File: src/rtl/multicycle_ctrl.sv
// multicycle_ctrl: opcode-driven stage sequencer with fetch wait-states, memory handshake/timeout, stall and retire counting
module multicycle_ctrl #(
    parameter int IMEM_WAIT   = 0,
    parameter int MEM_TIMEOUT = 15,
    parameter int CNT_W       = 32
) (
    input  logic             clk,
    input  logic             reset,
    input  logic [6:0]       opcode,
    input  logic             stall,
    input  logic             mem_ready,
    output logic             if_en,
    output logic             id_en,
    output logic             ex_en,
    output logic             mem_en,
    output logic             wb_en,
    output logic             mem_req,
    output logic             instr_retired,
    output logic             illegal_op,
    output logic             timeout_err,
    output logic             busy,
    output logic [CNT_W-1:0] retire_count
);
    localparam int TW = $clog2(MEM_TIMEOUT + 2);
    localparam logic [6:0] OP_LOAD   = 7'b0000011;
    localparam logic [6:0] OP_STORE  = 7'b0100011;
    localparam logic [6:0] OP_BRANCH = 7'b1100011;
    typedef enum logic [2:0] {
        RESET_S, FETCH, FETCH_WAIT, DECODE, EXECUTE, MEMORY, WRITEBACK, ERROR
    } state_t;
    state_t state, state_n;
    logic [7:0]    wait_cnt;
    logic [TW-1:0] to_cnt;
    logic [6:0]    opcode_q;
    logic          known, run, to_hit;
    assign run    = !stall;
    assign known  = opcode inside {7'b0000011, 7'b0100011, 7'b1100011, 7'b1101111, 7'b1100111,
                                   7'b0110111, 7'b0010111, 7'b0110011, 7'b0010011};
    assign to_hit = MEM_TIMEOUT > 0 && !mem_ready && to_cnt == TW'(MEM_TIMEOUT - 1);
    always_ff @(posedge clk) begin
        if (!reset) state <= RESET_S;
        else        state <= state_n;
    end
    always_comb begin
        state_n = state;
        if (run) begin
            case (state)
                RESET_S:    state_n = FETCH;
                FETCH:      state_n = IMEM_WAIT > 0 ? FETCH_WAIT : DECODE;
                FETCH_WAIT: state_n = wait_cnt == 8'(IMEM_WAIT - 1) ? DECODE : FETCH_WAIT;
                DECODE:     state_n = known ? EXECUTE : FETCH;
                EXECUTE:    state_n = (opcode_q == OP_LOAD || opcode_q == OP_STORE) ? MEMORY :
                                      opcode_q == OP_BRANCH ? FETCH : WRITEBACK;
                MEMORY:     state_n = mem_ready ? (opcode_q == OP_LOAD ? WRITEBACK : FETCH) :
                                      to_hit ? ERROR : MEMORY;
                WRITEBACK:  state_n = FETCH;
                default:    state_n = ERROR;
            endcase
        end
    end
    always_comb begin
        if_en         = run && state == FETCH;
        id_en         = run && state == DECODE;
        ex_en         = run && state == EXECUTE;
        mem_en        = run && state == MEMORY;
        wb_en         = run && state == WRITEBACK;
        mem_req       = mem_en;
        instr_retired = wb_en || (ex_en && opcode_q == OP_BRANCH) ||
                        (mem_en && mem_ready && opcode_q == OP_STORE);
        illegal_op    = id_en && !known;
        timeout_err   = state == ERROR;
        busy          = state != RESET_S && state != ERROR;
    end
    // counters run only in their own state, so leaving/entering a state clears them
    always_ff @(posedge clk) begin
        if (!reset) begin
            wait_cnt     <= '0;
            to_cnt       <= '0;
            opcode_q     <= '0;
            retire_count <= '0;
        end else if (run) begin
            wait_cnt <= state == FETCH_WAIT ? wait_cnt + 8'd1 : '0;
            to_cnt   <= state == MEMORY ? to_cnt + TW'(1) : '0;
            if (state == DECODE) opcode_q <= opcode;
            if (instr_retired) retire_count <= retire_count + CNT_W'(1);
        end
    end
endmodule

File: config.mk
export PLATFORM = asap7
export DESIGN_NAME = multicycle_ctrl
export DESIGN_NICKNAME = d
export VERILOG_FILES = /design/src/rtl/multicycle_ctrl.sv
export SDC_FILE = /design/constraint.sdc
export NUM_CORES = 1
export LEC_CHECK = 0
export BUFFER_PORTS_ARGS = -buffer_cell BUFx4_ASAP7_75t_R
export CORE_MARGIN = 1.2
export CORE_UTILIZATION = 40
export CORNER = BC
export DETAILED_ROUTE_END_ITERATION = 10
export HOLD_SLACK_MARGIN = 15.0
export MAX_ROUTING_LAYER = M5
export PLACE_DENSITY = 0.67
export RECOVER_POWER = 25
export SLEW_MARGIN = 40
export SYNTH_ARGS = -nofsm -noshare
export SYNTH_HDL_FRONTEND = slang
export SYNTH_SLANG_ARGS = --single-unit
export TNS_END_PERCENT = 50
File: constraint.sdc
# times in ps, capacitances in fF
create_clock -name clk -period 250 [get_ports clk]
set_clock_uncertainty 10 [all_clocks]
set_input_delay 50 -clock clk [delete_from_list [all_inputs] [get_ports clk]]
set_output_delay 50 -clock clk [all_outputs]
set_load 5 [all_outputs]
==> impl_results.md <==
- Width of the chip: about 13 um
- Average cell area after synthesis: 0.122 um2
- Share of async-settable or async-resettable flops after synthesis: 0%
- Total number of H-tree levels: 2
- Final Hold Violating Endpoints: 0
- Max-slew violation total from the final report: 0
- Mapped Area: between 40 and 50 um2
- Post-Syn Nets: ~370
- Standby leakage power: between 40 and 50 nW
- Number of ports placed on the die boundary: 53
- Actual slew at the worst max-slew pin: 60.9 ps
- # clock sinks: between 50 and 60
- Via count: 3362
- Std cell rows: 38
- Required time of the worst setup path: approximately 190 ps
- Synth top area cells: DFFHQNx1 (36%), AND3x1 (6.9%), OA21x2 (4.9%)
- Area inside the core boundary: between 100 and 150 um2
- Violations in the final reports: setup timing
- GPL Wtd Cong: 0.586
- Worst Hold Class: input port to register
- M3 routed wirelength: roughly 400 um
- Maximum resistive drop on vdd: 0.00397 V
- Worst-path clk slew: 38 ps
- Port bufs: 52
- TritonCTS clock tree: built
- Run status: complete, but fails checks
- Arrival time of data at the critical path endpoint: between 150 and 200 ps
- Number of standard cells in the final layout excluding fillers: 535
- Predominant post-synthesis flop cell: DFFHQNx1
- Remaining design rule violation count: 0
- Share of the clock period used by the worst path: 102%
- Number of nets with antenna violations after routing: 0
- Vias per std cell: ~6.3
- Syn Inst Count: 361
- Die area: about 170 um2
- Sequential area share after synthesis: approximately 36%
- Source-to-sink clock delay at the later pin of the worst-skew pair: ~44 ps
- Layout Area Growth over Synthesis: 26.9%
- Routed len/inst: 1.56 um
- M4 WL: 55 um
- Number of violations of the max-capacitance limit: 0
- WS Path Type: register to output pin
- Overall routed net length: about 830 um
- Number of endpoints failing setup at the final stage: 3
- Critical Path Start Type: register
- Utilization after layout: about 52%
- Top cell type by total area after synthesis: DFFHQNx1
- Dpl hpwl: roughly 640 um
- Wire length of the first global-routing pass: about 1400 um
- Number of library cell types mapped by synthesis: 34
- Number of buffers between clock root and the deepest sink: 2
- Overall fraction of global-route tracks in use: just over 8%
- Top fanout value on the critical path: 4
- Area share of the leading cell type in the synthesized netlist: 36.4%
- Min Tclk post-route: between 200 and 300 ps
- Warnings from Yosys: 1
- Maximum clock rate: between 3 and 4 GHz
- Initial detailed-routing violation count: 92
- Pre-antenna DRT Iters: 3
- Crit end category: output pin
- Vias in the first global route: 3318
- Worst path setup slack after routing: -3.78 ps
- Relative slew slack: between 80% and 90%
- Global-route congestion overflow total: 0
- Final-stage net count: roughly 470
- Post-Place Cells: between 500 and 600
- Setup repair after global routing missed its margin: yes
- Starting density of the core: between 40% and 50%
- Maximum number of pins on one net before global-route repair: 32
- Die Height: between 10 and 15 um
- Share of cells above drive strength 1: a little under half
- Post-synthesis register bit count: 55
- Power density cells: slightly below 10000 mW/mm2
- Root Driver: BUFx2
- M2 wire length: 350 um
- Cell with the most instances after synthesis: DFFHQNx1
- Diode count: 0
- Fillers: 560
- Beginning of the critical path: state[0]$_SDFFE_PN0N_
- Worst hold path startpoint: opcode[1]
- Total negative slack for setup checks: -8.41 ps
- Startpoint of the lowest-slack register-to-register path: state[0]$_SDFFE_PN0N_
- Clock buffers created by TritonCTS: 5
- Commonest cells in the synthesized netlist: DFFHQNx1 (55), INVx1 (48), AND3x1 (35)
-- cell usage in the layout, fill, tap and decap left out, drive strengths merged, types with 13 or more instances in the layout --
| cell type | count |
|---|---|
| DFFHQN | 55 |
| INV | 51 |
| OA21 | 21 |
| NAND2 | 23 |
| OA211 | 16 |
| NOR2 | 14 |
| OR2 | 13 |
| AND2 | 22 |
| AND3 | 35 |
| OR4 | 13 |
| BUF | 113 |
| OR3 | 20 |
-- state kept, by name, summed over array words and instances, names as in the netlist --
register	cells
retire_count	32
wait_cnt	8
opcode_q	7
to_cnt	5
state	3
-- layer usage --
metal	GRT usage (%)	vias to the layer above	share of wire, %
M7	-	-	0
M3	12.9	138	48
M6	-	0	0
M2	14.1	1780	42
M4	1.68	27	6.6
M1	-	1417	-
M5	1.68	0	2.9
-- area by class of cell --
class	count	area, um2	area share [%]
multi-input cells	240	24.6	43.9
inverters	49	2.17	3.88
flip-flops and latches	55	16.1	28.7
clock inverters	2	0.146	0.261
well taps	76	2.22	3.96
clock buffers	6	0.437	0.782
repair buffers	107	10.4	18.5
-- metrics by stage --
stage	hold slack (ps)	total power, mW	cell area (um2)	setup slack, ps
finish	20.1	0.555	55.9	-3.78
global route	17.6	0.570	55.9	-10.3
CTS	15.7	0.558	55.6	-3.36
detailed placement	34.6	0.414	53.5	1.56
global placement	34.1	0.414	53.5	2.61
floorplan	33.2	0.397	44.1	15.6
-- worst max-delay path: stages, from the launching register on --
cell and delay [ps]:
DFFHQNx1 54, BUFx3 20, OR2x2 19, OR3x2 29, NOR2x1 12, BUFx6f 15
-- path summary, 6_finish.rpt --
path	endpoint	slack [ps]	cells past startpoint
max	illegal_op	-4	5
min	opcode_q[1]$_SDFFE_PN0P_	20	2
max reg2reg	retire_count[6]$_SDFFE_PN0P_	12	8
min reg2reg	wait_cnt[6]$_SDFFE_PN0N_	36	2
-- repair_timing --
item | in CTS | in global routing
setup endpoints to repair | 4 | 7
setup buffers | 14 | 4
resized for setup | 13 | 1
hold buffers | 0 | 1
pin swaps | 6 | 2
hold endpoints to repair | 0 | 1
-- logic make-up after synthesis --
family | share of synthesized area (%)
AOI/OAI and AO/OA | 19.8
DFF | 36.4
and+or+nand+nor | 31.3
buffers and inverters | 8.10
xor gates and xnor gates | 4.40
-- power by group --
part	switching [mW]	internal [mW]	total, mW
Combinational	0.0353	0.0355	0.0709
Clock	0.108	0.0375	0.146
Sequential	0.00395	0.335	0.339
Total	0.147	0.408	0.555
No activity file was read; power rests on OpenSTA's default activity.
